==> src/rtl/vga_pkg.sv <==
// vga_pkg: shared VGA timing defaults, line/frame total derivation and
// colour-split helpers for the frame fetch and text-overlay blocks.
package vga_pkg;

    // 640x480@60 default timing
    localparam int DEF_H_ACTIVE = 640;
    localparam int DEF_H_FP     = 16;
    localparam int DEF_H_SYNC   = 96;
    localparam int DEF_H_BP     = 48;
    localparam int DEF_V_ACTIVE = 480;
    localparam int DEF_V_FP     = 10;
    localparam int DEF_V_SYNC   = 2;
    localparam int DEF_V_BP     = 33;

    // framebuffer word is packed {R,G,B}, equal channel widths
    localparam int DEF_COLOR_W  = 12;
    localparam int CH_W         = DEF_COLOR_W / 3;

    // IDLE: counters parked at (0,0) waiting for the first pixel tick
    typedef enum logic {
        TM_IDLE = 1'b0,
        TM_RUN  = 1'b1
    } tm_state_e;

    function automatic int line_total(
        input int act,
        input int fp,
        input int sync,
        input int bp
    );
        return act + fp + sync + bp;
    endfunction

    function automatic int ch_width(input int color_w);
        return color_w / 3;
    endfunction

endpackage

==> src/rtl/vga_timing_counter.sv <==
// vga_timing_counter: horizontal/vertical pixel counters with wrap strobes,
// frame_start pulse and raw (active-high) sync and active-video flags.
// Ports: clk, reset (async, active-high), pix_tick, enable in;
//        h_cnt, v_cnt, line_wrap, frame_wrap (comb strobes),
//        frame_start (registered), hsync_raw, vsync_raw, active out.
module vga_timing_counter
    import vga_pkg::*;
#(
    parameter int H_ACTIVE = DEF_H_ACTIVE,
    parameter int H_FP     = DEF_H_FP,
    parameter int H_SYNC   = DEF_H_SYNC,
    parameter int H_BP     = DEF_H_BP,
    parameter int V_ACTIVE = DEF_V_ACTIVE,
    parameter int V_FP     = DEF_V_FP,
    parameter int V_SYNC   = DEF_V_SYNC,
    parameter int V_BP     = DEF_V_BP,
    parameter int HW       = $clog2(line_total(H_ACTIVE, H_FP, H_SYNC, H_BP)),
    parameter int VW       = $clog2(line_total(V_ACTIVE, V_FP, V_SYNC, V_BP))
) (
    input  logic          clk,
    input  logic          reset,
    input  logic          pix_tick,
    input  logic          enable,
    output logic [HW-1:0] h_cnt,
    output logic [VW-1:0] v_cnt,
    output logic          line_wrap,
    output logic          frame_wrap,
    output logic          frame_start,
    output logic          hsync_raw,
    output logic          vsync_raw,
    output logic          active
);

    localparam int H_TOTAL = line_total(H_ACTIVE, H_FP, H_SYNC, H_BP);
    localparam int V_TOTAL = line_total(V_ACTIVE, V_FP, V_SYNC, V_BP);

    localparam logic [HW-1:0] H_LAST = HW'(H_TOTAL - 1);
    localparam logic [VW-1:0] V_LAST = VW'(V_TOTAL - 1);
    localparam logic [HW-1:0] H_ACT  = HW'(H_ACTIVE);
    localparam logic [VW-1:0] V_ACT  = VW'(V_ACTIVE);
    localparam logic [HW-1:0] HS_BEG = HW'(H_ACTIVE + H_FP);
    localparam logic [HW-1:0] HS_END = HW'(H_ACTIVE + H_FP + H_SYNC);
    localparam logic [VW-1:0] VS_BEG = VW'(V_ACTIVE + V_FP);
    localparam logic [VW-1:0] VS_END = VW'(V_ACTIVE + V_FP + V_SYNC);

    tm_state_e     state_q, state_d;
    logic [HW-1:0] h_q, h_d;
    logic [VW-1:0] v_q, v_d;
    logic          fs_q, fs_d;
    logic          run;

    always_ff @(posedge clk or posedge reset) begin
        if (reset) begin
            state_q <= TM_IDLE;
            h_q     <= '0;
            v_q     <= '0;
            fs_q    <= 1'b0;
        end else begin
            state_q <= state_d;
            h_q     <= h_d;
            v_q     <= v_d;
            fs_q    <= fs_d;
        end
    end

    // The first tick after a restart only "enters" (0,0); later ticks advance.
    always_comb begin
        state_d    = state_q;
        h_d        = h_q;
        v_d        = v_q;
        fs_d       = 1'b0;
        line_wrap  = 1'b0;
        frame_wrap = 1'b0;
        if (!enable) begin
            state_d = TM_IDLE;
            h_d     = '0;
            v_d     = '0;
        end else if (pix_tick) begin
            unique case (state_q)
                TM_IDLE: begin
                    state_d = TM_RUN;
                    fs_d    = 1'b1;
                end
                TM_RUN: begin
                    if (h_q == H_LAST) begin
                        h_d       = '0;
                        line_wrap = 1'b1;
                        if (v_q == V_LAST) begin
                            v_d        = '0;
                            frame_wrap = 1'b1;
                            fs_d       = 1'b1;
                        end else begin
                            v_d = v_q + VW'(1);
                        end
                    end else begin
                        h_d = h_q + HW'(1);
                    end
                end
            endcase
        end
    end

    assign run         = (state_q == TM_RUN);
    assign h_cnt       = h_q;
    assign v_cnt       = v_q;
    assign frame_start = fs_q;
    assign hsync_raw   = run && (h_q >= HS_BEG) && (h_q < HS_END);
    assign vsync_raw   = run && (v_q >= VS_BEG) && (v_q < VS_END);
    assign active      = run && (h_q < H_ACT) && (v_q < V_ACT);

endmodule

==> src/rtl/vga_frame_fetch.sv <==
// vga_frame_fetch: VGA timing, framebuffer address generation with
// power-of-two downscaling, and a 2-tick pipeline to blanked RGB/sync pins.
// Ports: clk, reset (async, active-high), pix_tick, enable, mem_data in;
//        mem_addr, mem_rd, vga_r/g/b, hsync, vsync, frame_start out.
module vga_frame_fetch
    import vga_pkg::*;
#(
    parameter int H_ACTIVE    = DEF_H_ACTIVE,
    parameter int H_FP        = DEF_H_FP,
    parameter int H_SYNC      = DEF_H_SYNC,
    parameter int H_BP        = DEF_H_BP,
    parameter int V_ACTIVE    = DEF_V_ACTIVE,
    parameter int V_FP        = DEF_V_FP,
    parameter int V_SYNC      = DEF_V_SYNC,
    parameter int V_BP        = DEF_V_BP,
    parameter int COLOR_W     = DEF_COLOR_W,
    parameter int SCALE_SHIFT = 0,
    parameter bit SYNC_POL    = 1'b0,
    parameter int ADDR_W      =
        $clog2((H_ACTIVE >> SCALE_SHIFT) * (V_ACTIVE >> SCALE_SHIFT))
) (
    input  logic                 clk,
    input  logic                 reset,
    input  logic                 pix_tick,
    input  logic                 enable,
    output logic [ADDR_W-1:0]    mem_addr,
    output logic                 mem_rd,
    input  logic [COLOR_W-1:0]   mem_data,
    output logic [COLOR_W/3-1:0] vga_r,
    output logic [COLOR_W/3-1:0] vga_g,
    output logic [COLOR_W/3-1:0] vga_b,
    output logic                 hsync,
    output logic                 vsync,
    output logic                 frame_start
);

    localparam int HW   = $clog2(line_total(H_ACTIVE, H_FP, H_SYNC, H_BP));
    localparam int VW   = $clog2(line_total(V_ACTIVE, V_FP, V_SYNC, V_BP));
    localparam int C_W  = ch_width(COLOR_W);

    localparam logic [ADDR_W-1:0] FB_W     = ADDR_W'(H_ACTIVE >> SCALE_SHIFT);
    localparam logic [VW-1:0]     V_ACT    = VW'(V_ACTIVE);
    localparam logic [VW-1:0]     ROW_MASK = VW'((1 << SCALE_SHIFT) - 1);

    logic [HW-1:0] h_cnt;
    logic [VW-1:0] v_cnt;
    logic          line_wrap, frame_wrap;
    logic          hs_raw, vs_raw, active;

    vga_timing_counter #(
        .H_ACTIVE (H_ACTIVE),
        .H_FP     (H_FP),
        .H_SYNC   (H_SYNC),
        .H_BP     (H_BP),
        .V_ACTIVE (V_ACTIVE),
        .V_FP     (V_FP),
        .V_SYNC   (V_SYNC),
        .V_BP     (V_BP),
        .HW       (HW),
        .VW       (VW)
    ) u_timing (
        .clk         (clk),
        .reset       (reset),
        .pix_tick    (pix_tick),
        .enable      (enable),
        .h_cnt       (h_cnt),
        .v_cnt       (v_cnt),
        .line_wrap   (line_wrap),
        .frame_wrap  (frame_wrap),
        .frame_start (frame_start),
        .hsync_raw   (hs_raw),
        .vsync_raw   (vs_raw),
        .active      (active)
    );

    logic [ADDR_W-1:0]  row_base_q, row_base_d;
    logic [ADDR_W-1:0]  addr_q, addr_d, addr0;
    logic               rd_q, rd_d;
    logic               act1_q, act1_d;
    logic               hs1_q, hs1_d;
    logic               vs1_q, vs1_d;
    logic [COLOR_W-1:0] rgb_q, rgb_d;
    logic               hsync_q, hsync_d;
    logic               vsync_q, vsync_d;
    logic [VW-1:0]      v_nxt;
    logic               row_step;

    always_ff @(posedge clk or posedge reset) begin
        if (reset) begin
            row_base_q <= '0;
            addr_q     <= '0;
            rd_q       <= 1'b0;
            act1_q     <= 1'b0;
            hs1_q      <= 1'b0;
            vs1_q      <= 1'b0;
            rgb_q      <= '0;
            hsync_q    <= ~SYNC_POL;
            vsync_q    <= ~SYNC_POL;
        end else begin
            row_base_q <= row_base_d;
            addr_q     <= addr_d;
            rd_q       <= rd_d;
            act1_q     <= act1_d;
            hs1_q      <= hs1_d;
            vs1_q      <= vs1_d;
            rgb_q      <= rgb_d;
            hsync_q    <= hsync_d;
            vsync_q    <= vsync_d;
        end
    end

    // Row base steps one framebuffer line each time the next screen line
    // is active and starts a new block of 2^SCALE_SHIFT screen lines.
    always_comb begin
        v_nxt      = v_cnt + VW'(1);
        row_step   = (v_nxt < V_ACT) && ((v_nxt & ROW_MASK) == '0);
        row_base_d = row_base_q;
        if (!enable || frame_wrap) begin
            row_base_d = '0;
        end else if (line_wrap && row_step) begin
            row_base_d = row_base_q + FB_W;
        end
        addr0 = row_base_q + ADDR_W'(h_cnt >> SCALE_SHIFT);
    end

    // Stage 1: read request for the current counter position.
    always_comb begin
        addr_d = addr_q;
        rd_d   = 1'b0;
        act1_d = act1_q;
        hs1_d  = hs1_q;
        vs1_d  = vs1_q;
        if (!enable) begin
            addr_d = '0;
            act1_d = 1'b0;
            hs1_d  = 1'b0;
            vs1_d  = 1'b0;
        end else if (pix_tick) begin
            rd_d   = active;
            act1_d = active;
            hs1_d  = hs_raw;
            vs1_d  = vs_raw;
            if (active) begin
                addr_d = addr0;
            end
        end
    end

    // Stage 2: read data returns; sync and blank travel alongside it.
    always_comb begin
        rgb_d   = rgb_q;
        hsync_d = hsync_q;
        vsync_d = vsync_q;
        if (!enable) begin
            rgb_d   = '0;
            hsync_d = ~SYNC_POL;
            vsync_d = ~SYNC_POL;
        end else if (pix_tick) begin
            rgb_d   = act1_q ? mem_data : '0;
            hsync_d = hs1_q ? SYNC_POL : ~SYNC_POL;
            vsync_d = vs1_q ? SYNC_POL : ~SYNC_POL;
        end
    end

    assign mem_addr = addr_q;
    assign mem_rd   = rd_q;
    assign vga_r    = rgb_q[COLOR_W-1 -: C_W];
    assign vga_g    = rgb_q[COLOR_W-C_W-1 -: C_W];
    assign vga_b    = rgb_q[C_W-1:0];
    assign hsync    = hsync_q;
    assign vsync    = vsync_q;

endmodule

==> config.mk <==
export PLATFORM = ihp-sg13g2
export DESIGN_NAME = vga_frame_fetch
export DESIGN_NICKNAME = d
export VERILOG_FILES = /design/src/rtl/vga_pkg.sv /design/src/rtl/vga_timing_counter.sv /design/src/rtl/vga_frame_fetch.sv
export SDC_FILE = /design/constraint.sdc
export NUM_CORES = 1
export LEC_CHECK = 0
export BUFFER_PORTS_ARGS = -buffer_cell sg13g2_buf_1
export CAP_MARGIN = 20
export CORE_MARGIN = 20
export CORE_UTILIZATION = 40
export CTS_CLUSTER_SIZE = 6
export DETAILED_ROUTE_END_ITERATION = 8
export GPL_TIMING_DRIVEN = 0
export SETUP_SLACK_MARGIN = 0.05
export SLEW_MARGIN = 20
export SYNTH_ARGS = -nofsm -noshare
export SYNTH_HDL_FRONTEND = slang
export SYNTH_SLANG_ARGS = --single-unit
==> constraint.sdc <==
create_clock -name clk -period 2.9 [get_ports clk]
set_clock_uncertainty 0.2 [all_clocks]
set_input_delay 0.145 -clock clk [delete_from_list [all_inputs] [get_ports clk]]
set_output_delay 0.145 -clock clk [all_outputs]
set_load 0.05 [all_outputs]
==> results of run 1 <==
## power by group through the flow
stage | clock network [mW] | logic, mW | registers, mW
after floorplan | 0 | 0.0685 | 1.41
after global placement | 0 | 0.119 | 1.39
final | 0.704 | 0.144 | 1.37
after global routing | 0.757 | 0.157 | 1.38
after detailed placement | 0 | 0.132 | 1.39
after CTS | 0.717 | 0.144 | 1.37
## routing by layer
metal	global-route usage	vias up	part of all wire
Metal1	-	1793	-
Metal2	0.191	1666	0.56
Metal3	0.103	98	0.41
Metal4	0.000622	8	0.029
Metal5	0	-	0.0014
## layout make-up
cell class | count | area (µm²) | share of cell area
Sequential cell | 71 | 3480 | 0.419
Multi-Input combinational cell | 302 | 3060 | 0.369
Timing Repair Buffer | 102 | 867 | 0.105
Clock buffer | 17 | 392 | 0.0472
Buffer | 35 | 356 | 0.0429
Inverter | 17 | 92.5 | 0.0112
Clock inverter | 9 | 49.0 | 0.00591
## critical path, delay by kind of cell (launching register included)
family                 cells  cell delay [ns]
AO/OA/AOI/OAI              2             0.29
flip-flops                 1             0.17
AND/OR/NAND/NOR            3             0.37
buffers and inverters      6             0.76
## placed cells by master, fill, tap and decap left out
cell type / synthesis / layout
nand2_1: 35 / 35
nor4_1: 16 / 16
xor2_1: 8 / 8
nand4_1: 13 / 13
nand2_2: 1 / 1
buf_2: 13 / 13
inv_1: 17 / 26
nor3_1: 7 / 7
and2_2: 1 / 1
a21o_1: 11 / 11
a22oi_1: 14 / 14
mux2_1: 4 / 4
xnor2_1: 20 / 20
nor4_2: 1 / 1
buf_8: 3 / 19
or3_1: 3 / 3
nand3_1: 22 / 22
and2_1: 13 / 13
nor2_2: 2 / 2
nand3b_1: 2 / 2
dfrbpq_1: 71 / 71
a21oi_1: 30 / 30
or4_1: 3 / 3
buf_1: 15 / 103
and3_1: 4 / 4
nor2_1: 40 / 40
or2_1: 3 / 3
nand2b_1: 12 / 12
a221oi_1: 11 / 11
dlygate4sd3_1: 0 / 14
and4_1: 4 / 4
buf_4: 4 / 5
o21ai_1: 22 / 22
## stage by stage
step / utilization / setup slack [ns] / cell area [µm²] / hold slack [ns]
6_report: 0.489 / 0.990 / 8300 / 0.0394
5_1_grt: 0.489 / 0.842 / 8300 / 0.0643
4_1_cts: 0.489 / 1.01 / 8300 / 0.0429
3_5_place_dp: 0.450 / 1.03 / 7630 / 0.0881
3_3_place_gp: 0.432 / 0.589 / 7340 / 0.0803
2_1_floorplan: - / 1.11 / 6990 / 0.0593
## sequential cells by signal, indices dropped and copies added (netlist names)
name	cells
u_timing.h_cnt	10
act1_q	1
mem_rd	1
vsync	1
u_timing.run	1
rgb_q	12
vs1_q	1
mem_addr	19
u_timing.v_cnt	10
hsync	1
u_timing.frame_start	1
hs1_q	1
row_base_q	12
## final timing paths
kind	startpoint	to	slack, ns
worst max-delay path	u_timing.v_cnt[5]	row_base_q[8]	0.99
worst min-delay path	reset	u_timing.v_cnt[9]	0.04
worst max register to register	u_timing.v_cnt[5]	row_base_q[8]	0.99
worst min register to register	hs1_q	hsync	0.09
max in group asynchronous	reset	u_timing.v_cnt[2]	1.89
min in group clk	hs1_q	hsync	0.09
## synthesized netlist by cell type (all sizes together) (4+ instances only)
library cell   n
a21oi         30
inv           17
and2          14
nand3         22
nor2          42
xnor2         20
and4           4
mux2           4
a221oi        11
xor2           8
nand4         13
nor4          17
nand2b        12
o21ai         22
nand2         36
and3           4
a22oi         14
a21o          11
nor3           7
dfrbpq        71
buf           35
## cell families (layout without fill, tap and decap cells)
kind of cell	count (synthesis)	after routing	synth area share
buffers and inverters	52	180	0.0641
XOR/XNOR	28	28	0.0582
AO/OA/AOI/OAI	88	88	0.132
flip-flops	71	71	0.498
multiplexers	4	4	0.0104
AND/OR/NAND/NOR	182	182	0.237
## timing repair
item / 4_1_cts / 5_1_grt
gates resized for setup: 0 / 0
hold buffers: 14 / 0
hold endpoints to repair: 22 / 0
==> out/results.ini, run 1 <==
[global_route]
antenna_found_initial = 0
grt_pass1_wl_mm = 23.6
grt.overflow.total = 0
grt_pass1_vias = 3549
grtUsageTotal = 0.0712
grt_max_degree = 17

[logic_synthesis]
ys_ff_latch = 71
synth.distinct_cells = 32
synth_area_um2 = 6990
ys_warn_count = 1
avgSynthCellArea_um2 = 16.4
synth.top_cell.area_share = 0.498
synthFlopType = dfrbpq_1
syn_nets = 441
postSynthCellCount = 425
ys_top_cells_by_area = dfrbpq_1 (50%), nor2_1 (4.2%), xnor2_1 (4.2%), a21oi_1 (3.9%), nand2_1 (3.6%)
yosysTopAreaCell = dfrbpq_1
seq_area_frac_synth = 0.498

[routing]
drt-initial-drc-count = 137
drt_first_pass_iters = 4
drc = 0
wl_metal4_um = 430
routed_wl_mm = 15.0
wl_metal2_mm = 8.36
dr_wl_metal3_mm = 6.18
wl_per_cell_um = 27.1
viasPerCell = 6.45
via_count = 3565
ant_nets = 0

[floorplan]
initial_core_util = 0.412
die_w_um = 172
core_um2 = 17000
taps = 0
dieArea_um2 = 29600
io_pins = 51
placementRows = 34
die_h_um = 172

[pwr]
power.total_mw = 2.22
ir_drop_uv = 2750
p_leak_nw = 575
clockPowerShare = 0.317
comb_power_share = 0.065
power.internal_mw = 1.84
p_per_area_nw_per_um2 = 268
power_frac_seq = 0.618
power_switching_uw = 386
switching_share = 0.174

[critical_path]
end_kind = flip-flop
max_stage_delay_ns = 0.23
required_ns = 2.92
worstPathCellList = buf_2 > buf_1 > nand2_1 > or4_1 > buf_2 > buf_1 > nand3_1 > o21ai_1 > buf_2 > buf_1 > a21o_1
crit_path_max_fanout = 8
critPathSlowestCell = nand3_1
cp.arrival_ns = 1.93
worstSetupPathType = reg2reg
cp-start-kind = flip-flop
rr_worst_depth = 11

[cells_and_area]
drive_above_1_share = 0.0759
antennaDiodeCount = 0
finalNetCount = 562
areaGrowthSynthToFinish_pct = 18.7
fillers = 1015
instances_no_fill = 553

[clock_network]
clkSinkCount = 71
clock_path_buffers = 2
postCtsSetupBuffers = 0
clk_pin_slew_worst_paths_ns = 0.03
cts-root-buf = buf_4
tritoncts = done
cts-htree-levels = 4
cts_made_buffers = 17
clk_latency_ns = 0.34

[place]
port_buffers = 48
dp_hpwl_mm = 11.2
placedCellCount = 513
gp_congestion = 0.453

[sta]
drv_fanout = 1
max_freq_ghz = 0.523
fin_crit_ns = 1.91
setup_violations = 0
rsz0062_at_grt = false
relSlewSlack = 0.888
final_max_slew_viol_count = 0
tightest_slew_ns = 0.282
fin_crit_sh = 0.659
hold_viol_final = 0
final.setup.tns_ns = 0

[outcome]
status = finished with violations
violations = fanout limit

[min_path]
hp-class = in2async

[flow_run]
drv_cap = 0

Note: power is estimated with default switching activity, not from simulation.
==> run 2: changes to the inputs <==
==> constraint.sdc (replaced) <==
create_clock -name clk -period 1.75 [get_ports clk]
set_clock_uncertainty 0.2 [all_clocks]
set_input_delay 0.0875 -clock clk [delete_from_list [all_inputs] [get_ports clk]]
set_output_delay 0.0875 -clock clk [all_outputs]
set_load 0.05 [all_outputs]
==> run 2 against run 1 <==
Net effect:
- the flow still finishes with violations (fanout limit)
- flip-flop and latch count unchanged
- cell count increased by 2.7%
- sequential power increased by 66%
- register-to-register slack got worse by 0.86 ns
- largest power group unchanged
==> out/results.ini, run 2 (synthesis gave the netlist of run 1 again) <==
[outcome]
status = finished with violations
violations = fanout limit

[critical_path]
critPathBufInv = 7  ; +1
worstSetupPathType = in2reg
crit_path_max_fanout = 8  ; unchanged
worstPathCellList = dlygate4sd3_1 > buf_8 > buf_1 > and2_2 > buf_8 > and3_1 > buf_4 > buf_8 > buf_2 > nand4_1 > xor2_1 > nor2_1
critPathSlowestCell = dlygate4sd3_1
max_stage_delay_ns = 0.38  ; +0.15 ns
path_common_cell = buf_8
crit_family = buffers and inverters
cp-start-kind = input port
required_ns = 1.76  ; -1.16 ns
end_kind = flip-flop
cp.arrival_ns = 1.66  ; -0.27 ns

[sta]
fin_crit_ns = 1.65
final.setup.tns_ns = 0  ; unchanged
relSlewSlack = 0.892  ; +0.00477
rsz0062_at_grt = false
setup_violations = 0  ; unchanged
drv_fanout = 1  ; unchanged
fin_crit_sh = 0.945
fin_hold_ws_ns = 0.0968  ; +0.0574 ns
final_max_slew_viol_count = 0  ; unchanged
tightest_slew_ns = 0.270  ; -0.0120 ns
hold_viol_final = 0  ; unchanged
max_freq_ghz = 0.605

[clock_network]
clk_pin_slew_worst_paths_ns = 0.03  ; about the same
tritoncts = done
clkSinkCount = 71  ; unchanged
clock_path_buffers = 2  ; unchanged
cts_made_buffers = 17  ; unchanged
cts-root-buf = buf_4
cts-htree-levels = 4  ; unchanged
clk_latency_ns = 0.33  ; about the same

[cells_and_area]
multiInputGateArea_um2 = 3070  ; +0.24%
finalNetCount = 577  ; +2.7%
antennaDiodeCount = 0  ; unchanged
seqCellArea_um2 = 3490  ; +0.31%
layout_common_cells = buf_1 (103), dfrbpq_1 (65), nor2_1 (40)
areaGrowthSynthToFinish_pct = 21.3
fillers = 983  ; -3.2%
drive_above_1_share = 0.111  ; +0.0350
fin_area_um2 = 8480  ; +2.2%
final_common_cell = buf_1
largest_reg_flops = 19  ; unchanged

[routing]
wl_per_cell_um = 26.1  ; -3.8%
drt-initial-drc-count = 178  ; +30%
drt_first_pass_iters = 4  ; unchanged
viasPerCell = 6.48  ; +0.50%
dr_wl_metal3_mm = 6.19  ; +0.11%
wl_metal2_mm = 7.95  ; -5.0%
ant_nets = 0  ; unchanged
via_count = 3680  ; +3.2%
wl_metal4_um = 661  ; +54%
routed_wl_mm = 14.8  ; -1.2%
drc = 0  ; unchanged

[pwr]
power_frac_seq = 0.619  ; about the same
power.internal_mw = 3.05  ; +66%
p_leak_nw = 571  ; -0.60%
comb_power_share = 0.066  ; about the same
power_switching_uw = 634  ; +64%
clockPowerShare = 0.315  ; -0.002
p_per_area_nw_per_um2 = 434  ; +62%
ir_drop_uv = 8240  ; +200%
switching_share = 0.172  ; -0.00160

[floorplan]
taps = 0  ; unchanged
io_pins = 51  ; unchanged
initial_core_util = 0.412  ; unchanged
core_um2 = 17000  ; unchanged
placementRows = 34  ; unchanged
die_h_um = 172  ; unchanged
dieArea_um2 = 29600  ; unchanged
die_w_um = 172  ; unchanged

[place]
gp_congestion = 0.453  ; unchanged
port_buffers = 48  ; unchanged
dp_hpwl_mm = 10.9  ; -2.5%
placed_area_um2 = 7630  ; about the same

[global_route]
grtUsageTotal = 0.0703  ; -0.000917
grt_pass1_vias = 3575  ; +0.73%
grt_max_degree = 17  ; unchanged
antenna_found_initial = 0  ; unchanged
grt_pass1_wl_mm = 23.3  ; -1.0%
grt.overflow.total = 0  ; unchanged

[min_path]
hp-class = reg2reg

[flow_run]
drv_cap = 0  ; unchanged

run 2: cell types whose count changed in the layout (fill, tap and decap cells not counted), sizes merged:
cell / previous run / this run
dlygate4sd3: 14 / 16
buf: 140 / 153
run 2: repair_timing:
action,4_1_cts,5_1_grt
hold endpoints to repair,23,0
resized for setup,7,14
setup buffers,3,10
pin swaps,3,6
hold buffers,16,0
endpoints found under the setup margin,27,32
run 2: worst paths after layout:
kind | endpoint | slack [ns] | cells after the start | startpoint
setup / recovery | u_timing.v_cnt[4] | 0.1 | 12 | pix_tick
hold / removal | hsync | 0.1 | 2 | hs1_q
setup reg to reg | row_base_q[16] | 0.13 | 9 | u_timing.h_cnt[9]
hold reg to reg | hsync | 0.1 | 2 | hs1_q
max in group asynchronous | rgb_q[3] | 0.44 | 6 | reset
min in group asynchronous | u_timing.v_cnt[9] | 0.35 | 4 | reset
run 2: area by class of cell:
cell class | instances | share of cell area
Clock inverter | 9 | 0.00578
Clock buffer | 17 | 0.0462
Timing Repair Buffer | 117 | 0.121
Sequential cell | 71 | 0.412
Inverter | 17 | 0.0111
Buffer | 35 | 0.0420
Multi-Input combinational cell | 302 | 0.362
run 2: layer usage:
layer   part of all wire  vias up  track usage
Metal1                 -     1835            -
Metal5           0.00081        -            0
Metal4             0.045        2     0.000777
Metal3              0.42      142        0.104
Metal2              0.54     1701        0.186
run 2: power by group through the flow:
stage | Clock, mW | Sequential, mW | Combinational (mW)
CTS | 1.18 | 2.28 | 0.243
floorplan | 0 | 2.33 | 0.114
global placement | 0 | 2.30 | 0.197
global route | 1.25 | 2.28 | 0.267
detailed placement | 0 | 2.30 | 0.220
finish | 1.16 | 2.28 | 0.244
run 2: metrics by stage:
step / setup slack (ns) / utilization / instances / power, mW
3_5_place_dp: -0.117 / 0.450 / 513 / 2.52
4_1_cts: 0.0426 / 0.493 / 558 / 3.70
2_1_floorplan: 0.404 / - / 425 / 2.44
5_1_grt: 0.0556 / 0.500 / 568 / 3.80
3_3_place_gp: 0.214 / 0.433 / 473 / 2.50
6_report: 0.0964 / 0.500 / 568 / 3.68
run 2: worst reg2reg max path, stage delays in order, from the launching register on:
cell      delay (ns)
dfrbpq_1        0.17
buf_1           0.08
buf_2           0.13
and4_1          0.19
buf_4           0.11
buf_2           0.13
nand2_2         0.07
buf_2           0.14
nor4_2          0.16
a21o_1          0.13
==> run 3: changes to the inputs <==
--- a/config.mk
+++ b/config.mk
@@ -11,7 +11,6 @@
 export CORE_UTILIZATION = 40
 export CTS_CLUSTER_SIZE = 6
 export DETAILED_ROUTE_END_ITERATION = 8
-export GPL_TIMING_DRIVEN = 0
 export SETUP_SLACK_MARGIN = 0.05
 export SLEW_MARGIN = 20
 export SYNTH_ARGS = -nofsm -noshare
==> constraint.sdc (replaced) <==
create_clock -name clk -period 1.75 [get_ports clk]
set_clock_uncertainty 0.2 [all_clocks]
set_input_delay 0.2625 -clock clk [delete_from_list [all_inputs] [get_ports clk]]
set_output_delay 0.2625 -clock clk [all_outputs]
set_load 0.05 [all_outputs]
==> run 3 against run 2 <==
Net effect:
- the flow still finishes with violations (fanout limit)
- register-to-register slack better by 0.06 ns
- routed wire length down 12%
- global-route usage down 0.74 points
- flip-flop and latch count unchanged
- cell count down 4.6%
- via count down 8.0%
- worst setup slack better by 0.090 ns
- count of clock-buffer cells in the layout unchanged
- critical path type is now reg2reg
- critical endpoint is now row_base_q[13]
==> out/results.ini, run 3 (synthesis gave the netlist of run 1 again) <==
[clock_network]
cts_made_buffers = 17  ; unchanged
clkSinkCount = 71  ; unchanged
cts-root-buf = buf_4
cts-htree-levels = 4  ; unchanged
clk_latency_ns = 0.34  ; about the same
tritoncts = done
clk_pin_slew_worst_paths_ns = 0.03  ; about the same
clock_path_buffers = 2  ; unchanged

[pwr]
ir_drop_uv = 4420  ; -46%
p_per_area_nw_per_um2 = 449  ; +3.4%
p_leak_nw = 586  ; +2.5%
power.total_mw = 3.66  ; -0.49%

[place]
placed_area_um2 = 7510  ; -1.6%
port_buffers = 50  ; +4.2%
dp_hpwl_mm = 9.87  ; -9.5%
place_ws_ns = 0.114  ; +0.231 ns
placedCellCount = 503  ; -1.9%
gp_congestion = 0.453  ; unchanged

[sta]
max_freq_ghz = 0.639  ; +5.7%
worst_slack_ns = 0.186  ; +0.0896 ns
setup_violations = 0  ; unchanged
final.setup.tns_ns = 0  ; unchanged
final_max_slew_viol_count = 0  ; unchanged
tightest_slew_ns = 0.301  ; +0.0312 ns
rsz0062_at_grt = false
drv_fanout = 1  ; unchanged
fin_crit_ns = 1.56  ; -0.0896 ns
relSlewSlack = 0.880  ; -0.0124
fin_crit_sh = 0.894  ; -0.0512
hold_viol_final = 0  ; unchanged

[cells_and_area]
final_common_cell = buf_1
multiInputGateArea_um2 = 3060  ; -0.24%
layout_common_cells = buf_1 (104), dfrbpq_1 (71), nor2_1 (40)
largest_reg_flops = 19  ; unchanged
finalNetCount = 551  ; -4.5%
fin_area_um2 = 8160  ; -3.7%
antennaDiodeCount = 0  ; unchanged
instances_no_fill = 542  ; -4.6%
fillers = 1006  ; +2.3%
areaGrowthSynthToFinish_pct = 16.8
seqCellArea_um2 = 3480  ; -0.31%
drive_above_1_share = 0.0609  ; -0.0500

[floorplan]
io_pins = 51  ; unchanged
initial_core_util = 0.412  ; unchanged
dieArea_um2 = 29600  ; unchanged
die_h_um = 172  ; unchanged
die_w_um = 172  ; unchanged
taps = 0  ; unchanged
placementRows = 34  ; unchanged
core_um2 = 17000  ; unchanged

[critical_path]
worstSetupPathType = reg2reg
end_kind = flip-flop
cp-start-kind = flip-flop
crit_family = simple AND/OR/NAND/NOR gates
max_stage_delay_ns = 0.26  ; -0.12 ns
worstPathCellList = nand2b_1 > nor4_1 > and2_1 > o21ai_1 > buf_1 > a21o_1
r2r_start = u_timing.v_cnt[3]
r2r-end = row_base_q[13]
regToRegSetupSlack_ns = 0.19  ; +0.06 ns
rr_worst_depth = 6  ; -3
crit_path_max_fanout = 7  ; -1
required_ns = 1.77  ; about the same
critPathBufInv = 1  ; -6
cp.arrival_ns = 1.58  ; -0.08 ns
worstSetupStartpoint = u_timing.v_cnt[3]
critPathSlowestCell = nor4_1

[routing]
ant_nets = 0  ; unchanged
wl_metal2_mm = 7.31  ; -8.0%
dr_wl_metal3_mm = 5.46  ; -12%
wl_per_cell_um = 24.1  ; -7.4%
drc = 0  ; unchanged
drt_first_pass_iters = 4  ; unchanged
wl_metal4_um = 306  ; -54%
viasPerCell = 6.25  ; -3.6%
drt-initial-drc-count = 156  ; -12%
routed_wl_mm = 13.1  ; -12%
via_count = 3385  ; -8.0%

[global_route]
grtUsageTotal = 0.0629  ; -0.00744
grt_pass1_wl_mm = 21.3  ; -8.8%
antenna_found_initial = 0  ; unchanged
grt.overflow.total = 0  ; unchanged
grt_max_degree = 17  ; unchanged
grt_pass1_vias = 3404  ; -4.8%

[outcome]
violations = fanout limit
status = finished with violations

[flow_run]
drv_cap = 0  ; unchanged

[min_path]
hp-class = in2async

run 3: cell types whose count changed in the layout (fill, tap and decap cells not counted), sizes merged:
cell | before | now
buf | 153 | 131
dlygate4sd3 | 16 | 12
run 3: worst max path at each step:
| stage | cells past startpoint | to |
|---|---|---|
| after floorplan | 9 | u_timing.h_cnt[8] |
| after global placement | 7 | row_base_q[8] |
| after detailed placement | 7 | u_timing.v_cnt[6] |
| after CTS | 6 | u_timing.v_cnt[6] |
| after global routing | 6 | row_base_q[13] |
| final | 6 | row_base_q[13] |
run 3: area by class of cell:
| cell class | count | share of cell area |
|---|---|---|
| Multi-Input combinational cell | 302 | 0.375 |
| Clock buffer | 17 | 0.0480 |
| Inverter | 17 | 0.0116 |
| Sequential cell | 71 | 0.426 |
| Timing Repair Buffer | 126 | 0.133 |
| Clock inverter | 9 | 0.00600 |
run 3: routing by layer:
layer	part of all wire	up-vias	track usage
Metal5	0	-	0
Metal4	0.023	0	0
Metal3	0.42	59	0.0943
Metal2	0.56	1553	0.165
Metal1	-	1773	-
run 3: power breakdown:
group	total, mW	switching (mW)	internal (mW)
Sequential	2.28	0.0284	2.25
Combinational	0.222	0.137	0.0851
Clock	1.16	0.456	0.704
Total	3.66	0.622	3.04
run 3: worst reg2reg max path, stage by stage, from the launching register on:
cell	delay, ns
dfrbpq_1	0.23
nand2b_1	0.12
nor4_1	0.26
and2_1	0.24
o21ai_1	0.11
buf_1	0.15
a21o_1	0.13
run 3: through the flow:
stage / utilization / hold slack, ns
5_1_grt: 0.481 / 0.0216
6_report: 0.481 / 0.0141
4_1_cts: 0.480 / 0.0258
3_3_place_gp: 0.443 / 0.0856
3_5_place_dp: 0.443 / 0.0954
2_1_floorplan: - / 0.0732
run 3: what timing repair did:
item,in CTS,in global routing
hold endpoints to repair,12,0
setup endpoints to repair,0,6
setup buffers,0,1
gates resized for setup,0,1
hold buffers,12,0
